<file path="config.mk">
export PLATFORM = ihp-sg13g2
export DESIGN_NAME = uc_multiciclo_param
export DESIGN_NICKNAME = d
export VERILOG_FILES = /design/src/rtl/uc_pkg.sv /design/src/rtl/dec_onehot.sv /design/src/rtl/uc_multiciclo_param.sv
export SDC_FILE = /design/constraint.sdc
export NUM_CORES = 1
export LEC_CHECK = 0
export ABC_CLOCK_PERIOD_IN_PS = 2590
export BUFFER_PORTS_ARGS = -buffer_cell sg13g2_buf_2
export CAP_MARGIN = 40
export CORE_MARGIN = 20
export CORE_UTILIZATION = 55
export CTS_CLUSTER_DIAMETER = 50
export DETAILED_ROUTE_END_ITERATION = 12
export GPL_TIMING_DRIVEN = 1
export PLACE_DENSITY = 0.87
export REMOVE_ABC_BUFFERS = 1
export SYNTH_ARGS = -nofsm -noshare
export SYNTH_HDL_FRONTEND = slang
export SYNTH_SLANG_ARGS = --single-unit
</file>
<file path="constraint.sdc">
create_clock -name Clock -period 2.59 [get_ports Clock]
set_input_delay 0.518 -clock Clock [delete_from_list [all_inputs] [get_ports Clock]]
set_output_delay 0.518 -clock Clock [all_outputs]
set_load 0.005 [all_outputs]
</file>
<file path="src/rtl/uc_pkg.sv">
`default_nettype none
// ============================================================================
// Module      : uc_pkg
// Description : Shared definitions for the multi-cycle control unit: opcode
//               encodings, FSM state type and the illegal-opcode predicate.
// Revision    : 1.0 - initial release
// ============================================================================
package uc_pkg;

    localparam logic [2:0] OP_ADD  = 3'b000;
    localparam logic [2:0] OP_SUB  = 3'b001;
    localparam logic [2:0] OP_NAND = 3'b010;
    localparam logic [2:0] OP_OUT  = 3'b100;
    localparam logic [2:0] OP_LDI  = 3'b101;
    localparam logic [2:0] OP_REP  = 3'b111;

    typedef enum logic [1:0] {
        IDLE = 2'd0,
        T1   = 2'd1,
        T2   = 2'd2,
        T3   = 2'd3
    } state_t;

    // 011 and 110 are the two unassigned encodings.
    function automatic logic is_illegal(input logic [2:0] op);
        return (op == 3'b011) || (op == 3'b110);
    endfunction

endpackage
`default_nettype wire

</file>
<file path="src/rtl/dec_onehot.sv">
`default_nettype none
// ============================================================================
// Module      : dec_onehot
// Description : Index to one-hot decoder with enable; output is all-zero
//               when the enable is low.
// Ports       : i_idx    - bit index to set
//               i_en     - decode enable
//               o_onehot - N-bit one-hot (or zero) vector
// Revision    : 1.0 - initial release
// ============================================================================
module dec_onehot #(
    parameter int N     = 8,
    parameter int IDX_W = (N > 1) ? $clog2(N) : 1
) (
    input  logic [IDX_W-1:0] i_idx,
    input  logic             i_en,
    output logic [N-1:0]     o_onehot
);

    genvar i;
    generate
        for (i = 0; i < N; i++) begin : g_bit
            assign o_onehot[i] = i_en && (i_idx == IDX_W'(i));
        end
    endgenerate

endmodule
`default_nettype wire

</file>
<file path="src/rtl/uc_multiciclo_param.sv">
`default_nettype none
// ============================================================================
// Module      : uc_multiciclo_param
// Description : Parametrised multi-cycle control unit for the accumulator
//               datapath. A Run request in IDLE latches the instruction into
//               IR; the FSM then walks T1..T3 as the opcode needs and pulses
//               Done in the final step. All control outputs are Moore-decoded
//               from the registered state and IR.
// Ports       : Clock, Reset (sync, active-high), Run, Iin  - inputs
//               Done, Busy, OpSelect, RegNumSelect, Imediato,
//               Aenable, Renable, Rselect, Iselect, OutEnable,
//               Illegal, RegEnable (one-hot)                - outputs
// Revision    : 1.0 - initial release
// ============================================================================
module uc_multiciclo_param
    import uc_pkg::*;
#(
    parameter int INSTR_W  = 16,
    parameter int NREG     = 8,
    parameter int REG_BITS = $clog2(NREG),
    parameter int IMM_W    = INSTR_W - 3 - REG_BITS
) (
    input  logic                Clock,
    input  logic                Reset,
    input  logic                Run,
    input  logic [INSTR_W-1:0]  Iin,
    output logic                Done,
    output logic                Busy,
    output logic [2:0]          OpSelect,
    output logic [REG_BITS-1:0] RegNumSelect,
    output logic [IMM_W-1:0]    Imediato,
    output logic                Aenable,
    output logic                Renable,
    output logic                Rselect,
    output logic                Iselect,
    output logic                OutEnable,
    output logic                Illegal,
    output logic [NREG-1:0]     RegEnable
);

    state_t               r_state;
    logic [INSTR_W-1:0]   r_ir;

    logic [2:0]           w_op;
    logic [REG_BITS-1:0]  w_rx;
    logic [REG_BITS-1:0]  w_ry;
    logic [IMM_W-1:0]     w_imm;
    logic                 w_illegal;
    logic                 w_wr_en;

    assign w_op      = r_ir[INSTR_W-1 -: 3];
    assign w_rx      = r_ir[INSTR_W-4 -: REG_BITS];
    assign w_ry      = r_ir[INSTR_W-4-REG_BITS -: REG_BITS];
    assign w_imm     = r_ir[IMM_W-1:0];
    assign w_illegal = is_illegal(w_op);

    // State and instruction register. Iin is only looked at in IDLE.
    always_ff @(posedge Clock) begin
        if (Reset) begin
            r_state <= IDLE;
            r_ir    <= '0;
        end else begin
            case (r_state)
                IDLE: begin
                    if (Run) begin
                        r_ir    <= Iin;
                        r_state <= T1;
                    end
                end
                T1: begin
                    if (w_illegal || (w_op == OP_LDI))
                        r_state <= IDLE;
                    else
                        r_state <= T2;
                end
                T2: begin
                    if (w_op == OP_OUT)
                        r_state <= IDLE;
                    else
                        r_state <= T3;
                end
                T3:      r_state <= IDLE;
                default: r_state <= IDLE;
            endcase
        end
    end

    // Moore output decode: everything defaults to 0 and is raised only in the
    // state/opcode combinations that need it.
    always_comb begin
        Done         = 1'b0;
        Busy         = (r_state != IDLE);
        OpSelect     = (r_state != IDLE) ? w_op : 3'b000;
        RegNumSelect = '0;
        Imediato     = '0;
        Aenable      = 1'b0;
        Renable      = 1'b0;
        Rselect      = 1'b0;
        Iselect      = 1'b0;
        OutEnable    = 1'b0;
        Illegal      = 1'b0;
        w_wr_en      = 1'b0;

        case (r_state)
            IDLE: ;
            T1: begin
                if (w_illegal) begin
                    Illegal = 1'b1;
                    Done    = 1'b1;
                end else if (w_op == OP_LDI) begin
                    Iselect  = 1'b1;
                    Imediato = w_imm;
                    w_wr_en  = 1'b1;
                    Done     = 1'b1;
                end else if (w_op == OP_REP) begin
                    // rep copies rY into rX, so A is loaded from rY.
                    Aenable      = 1'b1;
                    RegNumSelect = w_ry;
                end else begin
                    Aenable      = 1'b1;
                    RegNumSelect = w_rx;
                end
            end
            T2: begin
                if (w_op == OP_OUT) begin
                    OutEnable = 1'b1;
                    Done      = 1'b1;
                end else begin
                    // rep relies on the ALU passing A through for op 111,
                    // so no second operand is selected.
                    Renable = 1'b1;
                    if (w_op != OP_REP)
                        RegNumSelect = w_ry;
                end
            end
            T3: begin
                Rselect = 1'b1;
                w_wr_en = 1'b1;
                Done    = 1'b1;
            end
            default: ;
        endcase
    end

    // Destination is always rX; the enable gates the whole vector to zero.
    dec_onehot #(
        .N     (NREG),
        .IDX_W (REG_BITS)
    ) u_dec_onehot (
        .i_idx    (w_rx),
        .i_en     (w_wr_en),
        .o_onehot (RegEnable)
    );

endmodule
`default_nettype wire

</file>
<file path="ihp-sg13g2_excerpts/config.mk">
# Excerpt of ihp-sg13g2/config.mk
# The design's config.mk overrides what is set with ?=.
export DONT_USE_CELLS += \
sg13g2_lgcp_1 \
sg13g2_sighold \
sg13g2_slgcp_1 \
sg13g2_dfrbp_2
export IO_PLACER_V ?= Metal2
export IO_PLACER_H ?= Metal3
export CORE_MARGIN ?= 17.5
export PLACE_DENSITY ?= 0.65
export MIN_ROUTING_LAYER    ?= Metal2
export MAX_ROUTING_LAYER    ?= Metal5
</file>
<file path="ihp-sg13g2_excerpts/tech.lef">
# Excerpt of ihp-sg13g2/lef/sg13g2_tech.lef
LAYER Metal1
  TYPE ROUTING ;
  DIRECTION HORIZONTAL ;
  PITCH 0.42 ;
  WIDTH 0.16 ;
END Metal1
LAYER Metal2
  TYPE ROUTING ;
  DIRECTION VERTICAL ;
  PITCH 0.48 ;
  WIDTH 0.20 ;
END Metal2
LAYER Metal3
  TYPE ROUTING ;
  DIRECTION HORIZONTAL ;
  PITCH 0.42 ;
  WIDTH 0.20 ;
END Metal3
LAYER Metal4
  TYPE ROUTING ;
  DIRECTION VERTICAL ;
  PITCH 0.48 ;
  WIDTH 0.20 ;
END Metal4
LAYER Metal5
  TYPE ROUTING ;
  DIRECTION HORIZONTAL ;
  PITCH 0.42 ;
  WIDTH 0.20 ;
END Metal5
# Excerpt of ihp-sg13g2/lef/sg13g2_stdcell.lef
SITE CoreSite
  CLASS CORE ;
  SIZE 0.48 BY 3.78 ;
END CoreSite
</file>
<file path="ihp-sg13g2_excerpts/setRC.tcl">
# Excerpt of ihp-sg13g2/setRC.tcl
# kohm/um and pF/um, for estimates until the routed wires are extracted.
set_layer_rc -layer Metal2 -resistance 2.53519E-03 -capacitance 1.69121E-04
set_layer_rc -layer Metal3 -resistance 1.54329E-03 -capacitance 1.82832E-04
set_layer_rc -layer Metal4 -resistance 6.31424E-04 -capacitance 1.66454E-04
set_layer_rc -layer Metal5 -resistance 6.84051E-04 -capacitance 8.57431E-05
set_wire_rc -signal -resistance 2.07259E-03 -capacitance 1.73072E-04
set_wire_rc -clock -resistance 2.48603E-03 -capacitance 1.44812E-04
</file>
<file path="ihp-sg13g2_excerpts/cells.lib">
/* An excerpt, not the whole library; the values are those that the flow read. Cells: for some kinds
   of gate, the type with the most total area after synthesis of run 1. Some cells of the worst
   setup path after synthesis of run 1 are included. Some of that path's arcs have their delay
   table, with only the index points near the path's slews and loads. Everything else is left out.
   */
/* ihp-sg13g2/lib/sg13g2_stdcell_typ_1p20V_25C.lib */
library (sg13g2_stdcell_typ_1p20V_25C) {
  delay_model : table_lookup;
  capacitive_load_unit (1,pf);
  leakage_power_unit : "1pW";
  time_unit : "1ns";
  voltage_unit : "1V";
  input_threshold_pct_fall : 50;
  input_threshold_pct_rise : 50;
  nom_temperature : 25;
  nom_voltage : 1.2;
  output_threshold_pct_fall : 50;
  output_threshold_pct_rise : 50;
  slew_lower_threshold_pct_fall : 20;
  slew_lower_threshold_pct_rise : 20;
  slew_upper_threshold_pct_fall : 80;
  slew_upper_threshold_pct_rise : 80;
  operating_conditions (sg13g2_stdcell_typ_1p20V_25C) {
    process : 1;
    temperature : 25;
    voltage : 1.2;
  }
  lu_table_template (TIMING_DELAY_7x7ds1) {
    variable_1 : input_net_transition;
    variable_2 : total_output_net_capacitance;
  }
  cell (sg13g2_a21oi_2) {
    area : 14.5152;
    cell_leakage_power : 228.946;
    pin (Y) {
      direction : "output";
      function : "!((A1*A2)+B1)";
    }
    pin (A1) {
      direction : "input";
      capacitance : 0.00581304;
    }
    pin (A2) {
      direction : "input";
      capacitance : 0.00608028;
    }
    pin (B1) {
      direction : "input";
      capacitance : 0.00564011;
    }
  }
  cell (sg13g2_and2_1) {
    area : 9.072;
    pin (X) {
      direction : "output";
      function : "(A*B)";
      timing () {
        related_pin : "B";
        timing_sense : positive_unate;
        timing_type : combinational;
        cell_rise (TIMING_DELAY_7x7ds1) {
          index_1 ("0.0186, 0.0966");
          index_2 ("0.001, 0.0234");
          values ( \
            "0.0708644, 0.139707", \
            "0.101782, 0.171414" \
          );
        }
      }
    }
    pin (A) {
      direction : "input";
      capacitance : 0.00254256;
    }
    pin (B) {
      direction : "input";
      capacitance : 0.00253612;
    }
  }
  cell (sg13g2_buf_16) {
    area : 45.36;
    pin (X) {
      direction : "output";
      function : "A";
      timing () {
        related_pin : "A";
        timing_sense : positive_unate;
        timing_type : combinational;
        cell_fall (TIMING_DELAY_7x7ds1) {
          index_1 ("0.0186, 0.0966");
          index_2 ("0.001, 0.3744");
          values ( \
            "0.0631229, 0.12956", \
            "0.100157, 0.167888" \
          );
        }
      }
    }
    pin (A) {
      direction : "input";
      capacitance : 0.0170499;
    }
  }
  cell (sg13g2_dfrbpq_1) {
    area : 48.9888;
    cell_leakage_power : 510.516;
    pin (Q) {
      direction : "output";
      function : "IQ";
      timing () {
        related_pin : "CLK";
        timing_sense : non_unate;
        timing_type : rising_edge;
        cell_fall (TIMING_DELAY_7x7ds1) {
          index_1 ("0.0186, 0.0966, 0.174");
          index_2 ("0.001, 0.0234");
          values ( \
            "0.154285, 0.209118", \
            "0.191894, 0.246853", \
            "0.217177, 0.272107" \
          );
        }
      }
    }
    pin (CLK) {
      direction : "input";
      capacitance : 0.00276968;
    }
    pin (D) {
      direction : "input";
      capacitance : 0.00141962;
    }
    pin (RESET_B) {
      direction : "input";
      capacitance : 0.00508666;
    }
    ff (IQ,IQN) {
      clear : "RESET_B'";
      clocked_on : "CLK";
      next_state : "D";
    }
  }
  cell (sg13g2_inv_1) {
    area : 5.4432;
    pin (Y) {
      direction : "output";
      function : "!(A)";
      timing () {
        related_pin : "A";
        timing_sense : negative_unate;
        timing_type : combinational;
        cell_rise (TIMING_DELAY_7x7ds1) {
          index_1 ("0.0186, 0.0966, 0.174");
          index_2 ("0.001, 0.0234");
          values ( \
            "0.0205647, 0.0848969", \
            "0.0398334, 0.127379", \
            "0.0494593, 0.16103" \
          );
        }
      }
    }
    pin (A) {
      direction : "input";
      capacitance : 0.00286745;
    }
  }
  cell (sg13g2_nand2_1) {
    area : 7.2576;
    cell_leakage_power : 81.2456;
    pin (Y) {
      direction : "output";
      function : "!(A*B)";
    }
    pin (A) {
      direction : "input";
      capacitance : 0.00288593;
    }
    pin (B) {
      direction : "input";
      capacitance : 0.00297812;
    }
  }
  cell (sg13g2_nor2_1) {
    area : 7.2576;
    pin (Y) {
      direction : "output";
      function : "!(A+B)";
      timing () {
        related_pin : "A";
        timing_sense : negative_unate;
        timing_type : combinational;
        cell_rise (TIMING_DELAY_7x7ds1) {
          index_1 ("0.0186, 0.0966");
          index_2 ("0.001, 0.0234, 0.039");
          values ( \
            "0.0419479, 0.172917, 0.262696", \
            "0.0656106, 0.20404, 0.294121" \
          );
        }
      }
    }
    pin (A) {
      direction : "input";
      capacitance : 0.00304068;
    }
    pin (B) {
      direction : "input";
      capacitance : 0.00291906;
    }
  }
}
</file>
; ---- The excerpt's cells in the synthesized netlist of run 1
[synth_cells_by_type]
columns = lib_cell, n, total_area_um2
row1 = dfrbpq_1, 18, 881.8
row2 = nand2_1, 27, 196.0
row3 = a21oi_2, 10, 145.2
row4 = and2_1, 14, 127.0
row5 = nor2_1, 13, 94.3
row6 = buf_16, 2, 90.7
row7 = inv_1, 4, 21.8
row8 = other types (18), 64, 660.4
row9 = total, 152, 2217.2

; ---- Worst setup path after synthesis of run 1, arc by arc
; No wires, ideal clock.
[synth_launch]
path_type = register -> output
launch_clk_at_ns = 0.0000
[synth_path_arcs]
columns = lib_cell, pins, edge_in_out, in_slew_ns, fanout, load_pF, cell_delay_ns, t_out_ns
row1 = dfrbpq_1, CLK to Q, rise to fall, 0.0000, 1, 0.0168, 0.1839, 0.1839
row2 = buf_16, A to X, fall to fall, 0.0597, 9, 0.0293, 0.0877, 0.2716
row3 = inv_1, A to Y, fall to rise, 0.0229, 3, 0.0091, 0.0453, 0.3169
row4 = nand2_1, B to Y, rise to fall, 0.0452, 3, 0.0092, 0.0790, 0.3958
row5 = nor2_1, A to Y, fall to rise, 0.0783, 2, 0.0052, 0.0860, 0.4818
row6 = buf_2, A to X, rise to rise, 0.0719, 10, 0.0283, 0.1239, 0.6057
row7 = and2_1, B to X, rise to rise, 0.0693, 1, 0.0050, 0.1033, 0.7091
[synth_capture]
arrival_ns = 0.7091
t_required_ns = 2.0720
setup_slack_ns = 1.3629

==> results.md, run 1 <==
- Status: completed
- Clock Skew: 0.00757 ns
- Synth Warn #: 1
- Simple-Gate Fraction of Synth Area: 0.362
- Final ANT Viol Nets: 0
- Post-CTS setup buffer count: 0
- DIE HEIGHT: 103 µm
- Die W: about 100 µm
- R2R Setup Slk: ~1.4 ns
- First-pass GRT wire length: ~7.6 mm
- Clock sink total: 18
- Lkg Pwr: a little under 80 nW
- Crit-path max FO: 8
- CP Class: reg2out
- Worst min-delay path endpoint: r_ir[2]$_SDFFE_PP0P_
- Metal3 wire length: roughly 2 mm
- Max-fanout violation count: 0
- Final Setup Violations: 0
- Layout Area Growth over Synthesis: 23.6%
- Slowest cell delay on critical path: between 0.2 and 0.3 ns
- Hold path cells: 2
- Tapcells: 0
- Htree depth: 2
- Unrepaired setup endpoints after global routing: false
- Clk root buf: buf_2
- Max IR drop VDD: approximately 3.7 mV
- Hold Buf Count CTS: 0
- Vias: between 1000 and 1500
- Final period util: 0.664
- Total CTS buffers: 5
- Crit path cell chain: nand3b_1 > nor2_1 > buf_1 > and2_1 > buf_2
- Clock Latency Late Sink: around 0.20 ns
- Final Net Count: about 250
- Worst-margin pin slew: ~0.21 ns
- Gr ovfl total: 0
- Gr usage total: 0.0665
- Final hold vios: 0
- WP data arrival: around 1.2 ns
- FF+latch count, synth: 18
- Std-Cell Rows: 16
- Metal4 wire length: approximately 180 µm
- Hold Path Class: reg2reg
- Boundary Pins: 51
- Core area: 0.00380 mm²
- Max Freq: between 500 and 600 MHz
- Antenna diode count: 0
- Post-synthesis compound-gate area fraction: 0.132
- Post-synthesis mux area share: 0
- CTS clk-pin slew, worst paths: 0.06 ns
- Slowest-stage cell, CP: dfrbpq_1
- Synth Instances: between 150 and 200
- CP endpoint kind: primary output
- DRT Metal2 WL: ~2.7 mm
- XOR/XNOR share of the synthesized area: 0.0131
- Die area: roughly 0.011 mm²
- Post-DR vias/cell: around 5.4
- Post-Route WL: 4.98 mm
- TritonCTS clock tree: built
- Largest net degree at the start of global routing: 9
- Min-delay src: r_ir[2]$_SDFFE_PP0P_
- Total negative slack: 0 ns
- DRT Pass-1 Iters: 4
- Main combinational cell family by area after synthesis: simple AND/OR/NAND/NOR gates
- WHS: between 0.3 and 0.4 ns
- Final max-slew violation count: 0
- I/O Buffers: 50
- Total of max-cap violations: 0
- Post-CTS sizing: 0
- Capturing point of the worst reg2reg path: r_ir[1]$_SDFFE_PP0P_
- Worst path required time: 2.07 ns
- Share of layout cells above drive strength 1: 0.344
- Mapped cell area: between 0.002 and 0.0025 mm²
- Min cycle time layout: between 1.5 and 2 ns
- Clock Path Buffers: 2
- Vias in the first global route: ~1200
- Worst slew margin: 0.915
- Post-synthesis cell type count: 25
- Reg2Reg Launch Point: r_state[1]$_SDFFE_PP0P_
- Post-DP HPWL: between 4 and 5 mm
- Avg WL per Cell: roughly 22 µm
- Power per Cell Area: 221 mW/mm²
- Starting DRT DRC Count: between 80 and 90
- Worst Setup Start Kind: flip-flop
- Worst r2r path cells: 6
- Seq/Total Area, Yosys: 0.398
- Initial antenna violation count: 0
- Residual DRC: 0
- Starting Density: 0.583
- Mean Syn Cell Area: around 15 µm²
- GP Congestion: ~0.56
==> how the worst max path moves through the flow <==
| stage | startpoint | to | cells past startpoint |
|---|---|---|---|
| 6_report | r_ir[13]$_SDFFE_PP0P_ | Imediato[7] | 5 |
| 5_1_grt | r_ir[13]$_SDFFE_PP0P_ | Imediato[8] | 5 |
| 4_1_cts | r_ir[13]$_SDFFE_PP0P_ | Imediato[7] | 5 |
| 3_5_place_dp | r_state[0]$_SDFFE_PP0P_ | Imediato[7] | 5 |
| 3_3_place_gp | r_state[0]$_SDFFE_PP0P_ | Imediato[8] | 5 |
| 2_1_floorplan | r_ir[13]$_SDFFE_PP0P_ | Imediato[0] | 3 |
==> cell families after synthesis <==
kind of cell / count (synthesis)
compound gates: 26
xor+xnor: 2
buf+inv: 13
flops: 18
other cells: 1
simple gates: 92
==> critical path, delay by kind of cell, from the launching register on <==
kind                   cells  cell delay, ns
and+or+nand+nor            3            0.47
DFF                        1            0.28
buffers and inverters      2            0.27
==> where the power goes <==
group	total (mW)	internal, mW	switching (mW)
logic	0.0912	0.0386	0.0526
clock network	0.104	0.0407	0.0636
registers	0.411	0.398	0.0127
==> metal layers <==
layer,up-vias,share of wire,global-route usage
Metal5,-,0,0
Metal4,0,0.037,0
Metal3,47,0.41,0.0936
Metal2,532,0.55,0.185
Metal1,636,-,-
==> per-stage QoR <==
stage | cell area (µm²) | instances | total power [mW] | setup WS, ns | util
after CTS | 2740 | 227 | 0.608 | 0.865 | 0.720
after global placement | 2680 | 220 | 0.502 | 1.16 | 0.706
final | 2740 | 227 | 0.606 | 0.871 | 0.720
after global routing | 2740 | 227 | 0.630 | 0.759 | 0.720
after floorplan | 2160 | 160 | 0.466 | 1.29 | -
after detailed placement | 2680 | 220 | 0.506 | 1.11 | 0.706
==> Yosys cell counts <==
cell / instances / share of area
inv_1: 4 / 0.0098
or2_1: 1 / 0.0041
a22oi_1: 1 / 0.0049
nor2_2: 1 / 0.0049
nand2_1: 27 / 0.088
buf_2: 1 / 0.0041
dfrbpq_1: 18 / 0.40
nand3b_1: 4 / 0.023
nor2b_2: 1 / 0.0057
nand3_1: 9 / 0.037
a21oi_1: 11 / 0.045
buf_16: 2 / 0.041
nor2b_1: 4 / 0.016
nor3_1: 3 / 0.012
buf_8: 2 / 0.021
nand2_2: 11 / 0.054
buf_1: 3 / 0.0098
tiehi: 1 / 0.0033
and2_1: 14 / 0.057
o21ai_1: 4 / 0.016
a21oi_2: 10 / 0.065
xnor2_1: 2 / 0.013
nand2b_1: 4 / 0.016
nor2_1: 13 / 0.043
buf_4: 1 / 0.0065
==> layout make-up <==
type / instances / area (µm²)
clock buffer: 5 / 45.4
clock inverter: 2 / 10.9
fill: 196 / 1060
inverter: 4 / 21.8
multi-input combinational: 120 / 1120
sequential: 18 / 882
tie: 18 / 131
timing repair buffer: 60 / 526
==> flip-flops by register name, summed over array words and instances, names as in the netlist <==
signal,flops
r_ir,16
r_state,2
==> placed cells by master, fill, tap and decap left out <==
master and n:
nand3b_1 4, nor3_1 3, or2_1 1, a21oi_1 11, buf_2 55, tiehi 18
o21ai_1 4, nor2b_1 4, nand3_1 9, inv_1 6, nor2b_2 1, nand2_1 27
xnor2_1 2, nor2_2 1, a21oi_2 10, buf_1 10, a22oi_1 1, nor2_1 13
dfrbpq_1 18, nand2b_1 4, and2_1 14, nand2_2 11
(Power assumes the default switching activity.)
==> run 2, diff against run 1 <==
Settings changed: ABC_CLOCK_PERIOD_IN_PS 2590 to 1500, CORE_UTILIZATION 55 to 46, PLACE_DENSITY 0.87 to 0.78.
Clock period 2.59 ns to 1.5 ns, I/O delays scaled along.
==> run 2 against run 1 <==
Final cell count increased by 2.2%; combinational power is 80% higher; clock skew is 0.0050 ns lower; die area increased by 12%; global-route usage down 0.70 points; non-clock buffer count increased by 5; sequential share of layout area shrank 0.60 points; routed wire length rose by 1.0%.
==> results.md, run 2 (same netlist as run 1, synthesis figures left out) <==
- Metal2 usage in global routing: 0.153 (-0.0326)
- I/O Buffers: 50 (unchanged)
- Worst slew margin: 0.918 (+0.00351)
- Total of max-cap violations: 0 (unchanged)
- Crit path cell chain: nand3b_1 > nor2_2 > buf_2 > and2_1 > buf_2
- Unrepaired setup endpoints after global routing: true
- Setup Slack @ Placement: 0.242 ns (-0.871 ns)
- TritonCTS clock tree: built
- Min cycle time layout: roughly 1.4 ns
- Final Net Count: 251 (+2.0%)
- Slowest cell delay on critical path: 0.24 ns (-0.04 ns)
- GP Congestion: 0.571 (+1.6%)
- CP endpoint kind: primary output
- Residual DRC: 0 (unchanged)
- Hold Path Class: in2reg
- WHS: 0.267 ns (-0.0373 ns)
- Post-route worst setup slack: 0.117 ns (-0.754 ns)
- Clk root buf: buf_2
- Final Setup Violations: 0 (unchanged)
- Std-Cell Rows: 17 (+1)
- Final period util: 0.922
- Die area: 0.0120 mm² (+12%)
- Antenna diode count: 0 (unchanged)
- DIE HEIGHT: 109 µm (+5.7%)
- Clock sink total: 18 (unchanged)
- Max Freq: 723 MHz
- Metal4 wire length: 76 µm (-58%)
- WP data arrival: 1.08 ns (-0.12 ns)
- Largest net degree at the start of global routing: 9 (unchanged)
- Lkg Pwr: 115 nW (+45%)
- Most frequent cells in the layout: buf_2, nand2_1, tiehi
- Fillers: 249 (+27%)
- Final ANT Viol Nets: 0 (unchanged)
- Final hold vios: 0 (unchanged)
- Vias in the first global route: 1212 (+3.6%)
- Max IR drop VDD: 6.97 mV (+88%)
- Clock Skew: 0.00253 ns (-0.00504 ns)
- Starting DRT DRC Count: 85 (+3.7%)
- CP Class: reg2out
- Hold Buf Count CTS: 0 (unchanged)
- DRT Metal2 WL: 2.72 mm (-0.58%)
- Power per Cell Area: 376 mW/mm² (+70%)
- Tapcells: 0 (unchanged)
- Final max-slew violation count: 0 (unchanged)
- Most flops, register: r_ir
- Clock Path Buffers: 2 (unchanged)
- Boundary Pins: 51 (unchanged)
- CTS clk-pin slew, worst paths: 0.06 ns (about the same)
- Post-DR vias/cell: 4.98 (-7.0%)
- Metal3 usage: 0.0923 (-0.00132)
- Total CTS buffers: 5 (unchanged)
- Most used cell, CP: buf_2
- Die W: 109 µm (+5.7%)
- Worst-margin pin slew: 0.205 ns (-0.00879 ns)
- Gr usage total: 0.0595 (-0.00700)
- Gr ovfl total: 0 (unchanged)
- Metal4 Use GR: 0.00119 (+0.00119)
- Reg area: 887 µm² (+0.62%)
- Initial antenna violation count: 0 (unchanged)
- Regs by FF count: r_ir x16, r_state x2
- Starting Density: 0.499 (-0.0838)
- Vias: 1155 (-4.9%)
- Worst Setup Start Kind: flip-flop
- Core area: 0.00444 mm² (+17%)
- Status: completed
- Area of the multi-input gates: 0.00114 mm² (+1.8%)
- Slowest-stage cell, CP: dfrbpq_1
- Share of layout cells above drive strength 1: 0.388 (+0.0443)
- Avg WL per Cell: 21.7 µm (-1.2%)
- Metal3 wire length: 2.23 mm (+8.4%)
- Htree depth: 2 (unchanged)
- Crit-path max FO: 8 (unchanged)
- GR peak layer: Metal2
- Layout Area Growth over Synthesis: 26.7%
- Max-fanout violation count: 0 (unchanged)
- Clock Latency Late Sink: 0.19 ns (about the same)
- DRT Pass-1 Iters: 4 (unchanged)
- First-pass GRT wire length: 7.83 mm (+2.9%)
- Max FFs per register: 16 (unchanged)
- Most common cell after layout, fill and taps aside: buf_2
- Worst path required time: 1.20 ns (-0.87 ns)
- Post-DP HPWL: 4.08 mm (+0.56%)
- Post-Route WL: 5.03 mm (+1.0%)
-- run 2: cell type report --
| type | instances | area share |
|---|---|---|
| clock inverter | 2 | 0.00388 |
| timing repair buffer | 65 | 0.203 |
| clock buffer | 5 | 0.0161 |
| inverter | 4 | 0.00775 |
| sequential | 18 | 0.316 |
| multi-input combinational | 120 | 0.407 |
| tie | 18 | 0.0465 |
-- run 2: per-stage QoR --
step                instances  power [mW]  instance area (µm²)  utilization  TNS [ns]
CTS                       227        1.05                 2740        0.617         0
floorplan                 160       0.804                 2160            -         0
global placement          220       0.869                 2690        0.605         0
detailed placement        220       0.876                 2690        0.605         0
finish                    232        1.06                 2810        0.632         0
global route              232        1.10                 2810        0.632   -0.0132
-- run 2: path summary, 6_finish.rpt --
check | slack [ns] | depth (start not counted) | end | startpoint
min | 0.27 | 3 | r_ir[6]$_SDFFE_PP0P_ | Iin[6]
max | 0.12 | 5 | Imediato[9] | r_ir[15]$_SDFFE_PP0P_
min reg2reg | 0.31 | 2 | r_ir[2]$_SDFFE_PP0P_ | r_ir[2]$_SDFFE_PP0P_
max reg2reg | 0.42 | 5 | r_ir[1]$_SDFFE_PP0P_ | r_state[0]$_SDFFE_PP0P_
-- run 2: metal layers --
metal | part of all wire | up-vias
Metal4 | 0.015 | 0
Metal3 | 0.44 | 16
Metal5 | 0 | -
Metal2 | 0.54 | 496
Metal1 | - | 643
-- run 2: power by group --
part           internal [mW]  switching (mW)  total (mW)
logic                 0.0724          0.0917       0.164
clock network         0.0703           0.109       0.180
registers              0.689          0.0232       0.712
-- run 2: timing repair --
| item | 4_1_cts | 5_1_grt |
|---|---|---|
| setup buffers | 0 | 5 |
| gates resized for setup | 0 | 11 |
| endpoints found under the setup margin | 0 | 14 |
-- run 2: worst max-delay path, delay by kind of cell (launching register included) --
family / cells / cell delay (ns)
buffers and inverters: 2 / 0.22
flip-flops: 1 / 0.24
AND/OR/NAND/NOR: 3 / 0.42
==> run 3, diff against run 2 <==
Settings changed: PLACE_DENSITY 0.78 to not set, PLACE_DENSITY_LB_ADDON set to 0.1, RECOVER_POWER set to 100, SKIP_CTS_REPAIR_TIMING set to 1.
==> run 3 against run 2 <==
Final cell count down 1.7%; non-clock buffer count down 4; sequential share of layout area up 1.5 points; worst hold slack better by 0.00051 ns; worst setup slack better by 0.0075 ns; via count down 0.26%; clock power about the same; die area unchanged; register-to-register slack worse by 0.17 ns; maximum frequency up 0.55%; sequential cell count unchanged; critical endpoint is now RegNumSelect[1]; highest routed layer unchanged.
==> results.md, run 3 (same netlist as run 1, synthesis figures left out) <==
- Status: completed
- Final Setup Violations: 0 (unchanged)
- CP Class: reg2out
- TritonCTS clock tree: built
- Min cycle time layout: 1.38 ns (-0.00754 ns)
- Htree depth: 2 (unchanged)
- R2R Setup Slk: 0.25 ns (-0.17 ns)
- Die W: 109 µm (unchanged)
- Reg2Reg Launch Point: r_state[1]$_SDFFE_PP0P_
- Regs by FF count: r_ir x16, r_state x2
- CP Launch Point: r_state[0]$_SDFFE_PP0P_
- Min-delay src: Reset
- DRT Pass-1 Iters: 4 (unchanged)
- First-pass GRT wire length: 7.68 mm (-2.0%)
- Post-Route WL: 4.78 mm (-5.0%)
- Worst Setup Start Kind: flip-flop
- Clock Latency Late Sink: 0.19 ns (about the same)
- Gr usage total: 0.0580 (-0.00153)
- Area of the multi-input gates: 0.00109 mm² (-4.6%)
- Most flops, register: r_ir
- Crit-path max FO: 7 (-1)
- Power per Cell Area: 387 mW/mm² (+3.1%)
- GP Congestion: 0.546 (-4.2%)
- Dpl cells: 221 (+0.45%)
- Max Freq: 727 MHz (+0.55%)
- Hold Path Class: in2reg
- Metal4 Use GR: 0 (-0.00119)
- Gr ovfl total: 0 (unchanged)
- Metal2 usage in global routing: 0.153 (+0.000794)
- Die area: 0.0120 mm² (unchanged)
- Layout Area Growth over Synthesis: 20.9%
- Post-DR vias/cell: 5.05 (+1.5%)
- Unrepaired setup endpoints after global routing: false
- Vias: 1152 (-0.26%)
- Starting Density: 0.499 (unchanged)
- Final max-slew violation count: 0 (unchanged)
- Clock Path Buffers: 2 (unchanged)
- DP Area: 0.00269 mm² (+0.34%)
- Reg area: 887 µm² (unchanged)
- Fillers: 282 (+13%)
- Clk root buf: buf_2
- Vias in the first global route: 1184 (-2.3%)
- Max FFs per register: 16 (unchanged)
- DIE HEIGHT: 109 µm (unchanged)
- Largest net degree at the start of global routing: 9 (unchanged)
- CP endpoint kind: primary output
- Metal3 usage: 0.0872 (-0.00504)
- Final instance area: 0.00268 mm² (-4.6%)
- Final hold vios: 0 (unchanged)
- Clock Skew: 0.00318 ns (+0.000656 ns)
- I/O Buffers: 50 (unchanged)
- WP data arrival: 1.08 ns (about the same)
- Total of max-cap violations: 0 (unchanged)
- Total CTS buffers: 5 (unchanged)
- Post-DP HPWL: 3.95 mm (-3.1%)
- Final period util: 0.917 (-0.00503)
- Tapcells: 0 (unchanged)
- Worst slew margin: 0.911 (-0.00738)
- Total negative slack: 0 ns (unchanged)
- Final Net Count: 247 (-1.6%)
- Starting DRT DRC Count: 60 (-29%)
- CTS clk-pin slew, worst paths: 0.06 ns (about the same)
- Most common cell after layout, fill and taps aside: nand2_1
- Worst-margin pin slew: 0.224 ns (+0.0185 ns)
- Lkg Pwr: 116 nW (+0.51%)
- Capturing point of the worst reg2reg path: r_ir[11]$_SDFFE_PP0P_
- Boundary Pins: 51 (unchanged)
- Final ANT Viol Nets: 0 (unchanged)
- Max-fanout violation count: 0 (unchanged)
- Max IR drop VDD: 2.62 mV (-62%)
- Residual DRC: 0 (unchanged)
- Worst path required time: 1.20 ns (about the same)
- Layout Utilization: 0.603 (-0.0290)
- Avg WL per Cell: 21.0 µm (-3.3%)
- Initial antenna violation count: 0 (unchanged)
- Std-Cell Rows: 17 (unchanged)
- Share of layout cells above drive strength 1: 0.219 (-0.169)
- Antenna diode count: 0 (unchanged)
- Core area: 0.00444 mm² (unchanged)
- Most frequent cells in the layout: nand2_1, buf_2, buf_1
- Crit path to: RegNumSelect[1]
- WHS: 0.268 ns (+0.000508 ns)
- Clock sink total: 18 (unchanged)
- Worst r2r path cells: 6 (+1)
- Final Non-Filler Cells: 228 (-1.7%)
- GR peak layer: Metal2
## run 3: per-stage QoR
step                setup WS [ns]  total power [mW]
floorplan                   0.414             0.804
finish                      0.125              1.04
global placement            0.339             0.869
detailed placement          0.321             0.874
global route               0.0134              1.08
CTS                        0.0833              1.05
## run 3: layer usage
layer,wire (µm),vias up
Metal3,2040,13
Metal4,48,0
Metal1,-,637
Metal2,2690,502
Metal5,0,-
## run 3: area by class of cell
cell class | count | share of cell area
multi-input combinational | 120 | 0.407
sequential | 18 | 0.331
timing repair buffer | 61 | 0.184
tie | 18 | 0.0487
clock buffer | 5 | 0.0169
inverter | 4 | 0.00812
clock inverter | 2 | 0.00406
## run 3: how the worst min path moves through the flow
stage | depth (start not counted) | slack (ns) | to
2_1_floorplan | 2 | 0.27 | r_ir[0]$_SDFFE_PP0P_
3_3_place_gp | 2 | 0.29 | r_ir[3]$_SDFFE_PP0P_
3_5_place_dp | 2 | 0.30 | r_ir[2]$_SDFFE_PP0P_
4_1_cts | 3 | 0.25 | r_ir[4]$_SDFFE_PP0P_
5_1_grt | 3 | 0.25 | r_ir[8]$_SDFFE_PP0P_
6_report | 2 | 0.27 | r_ir[4]$_SDFFE_PP0P_
## run 3: worst max-delay path: stages, from the launching register on
cell and delay [ns]:
dfrbpq_1 0.27, nor2b_1 0.22, a22oi_1 0.12, nand3b_1 0.12, nand3_1 0.05, buf_1 0.10
## run 3: where the power goes
| group | switching, mW | internal (mW) | total, mW |
|---|---|---|---|
| clock | 0.113 | 0.0704 | 0.183 |
| combinational | 0.0832 | 0.0616 | 0.145 |
| sequential | 0.0219 | 0.688 | 0.710 |
| total | 0.218 | 0.820 | 1.04 |
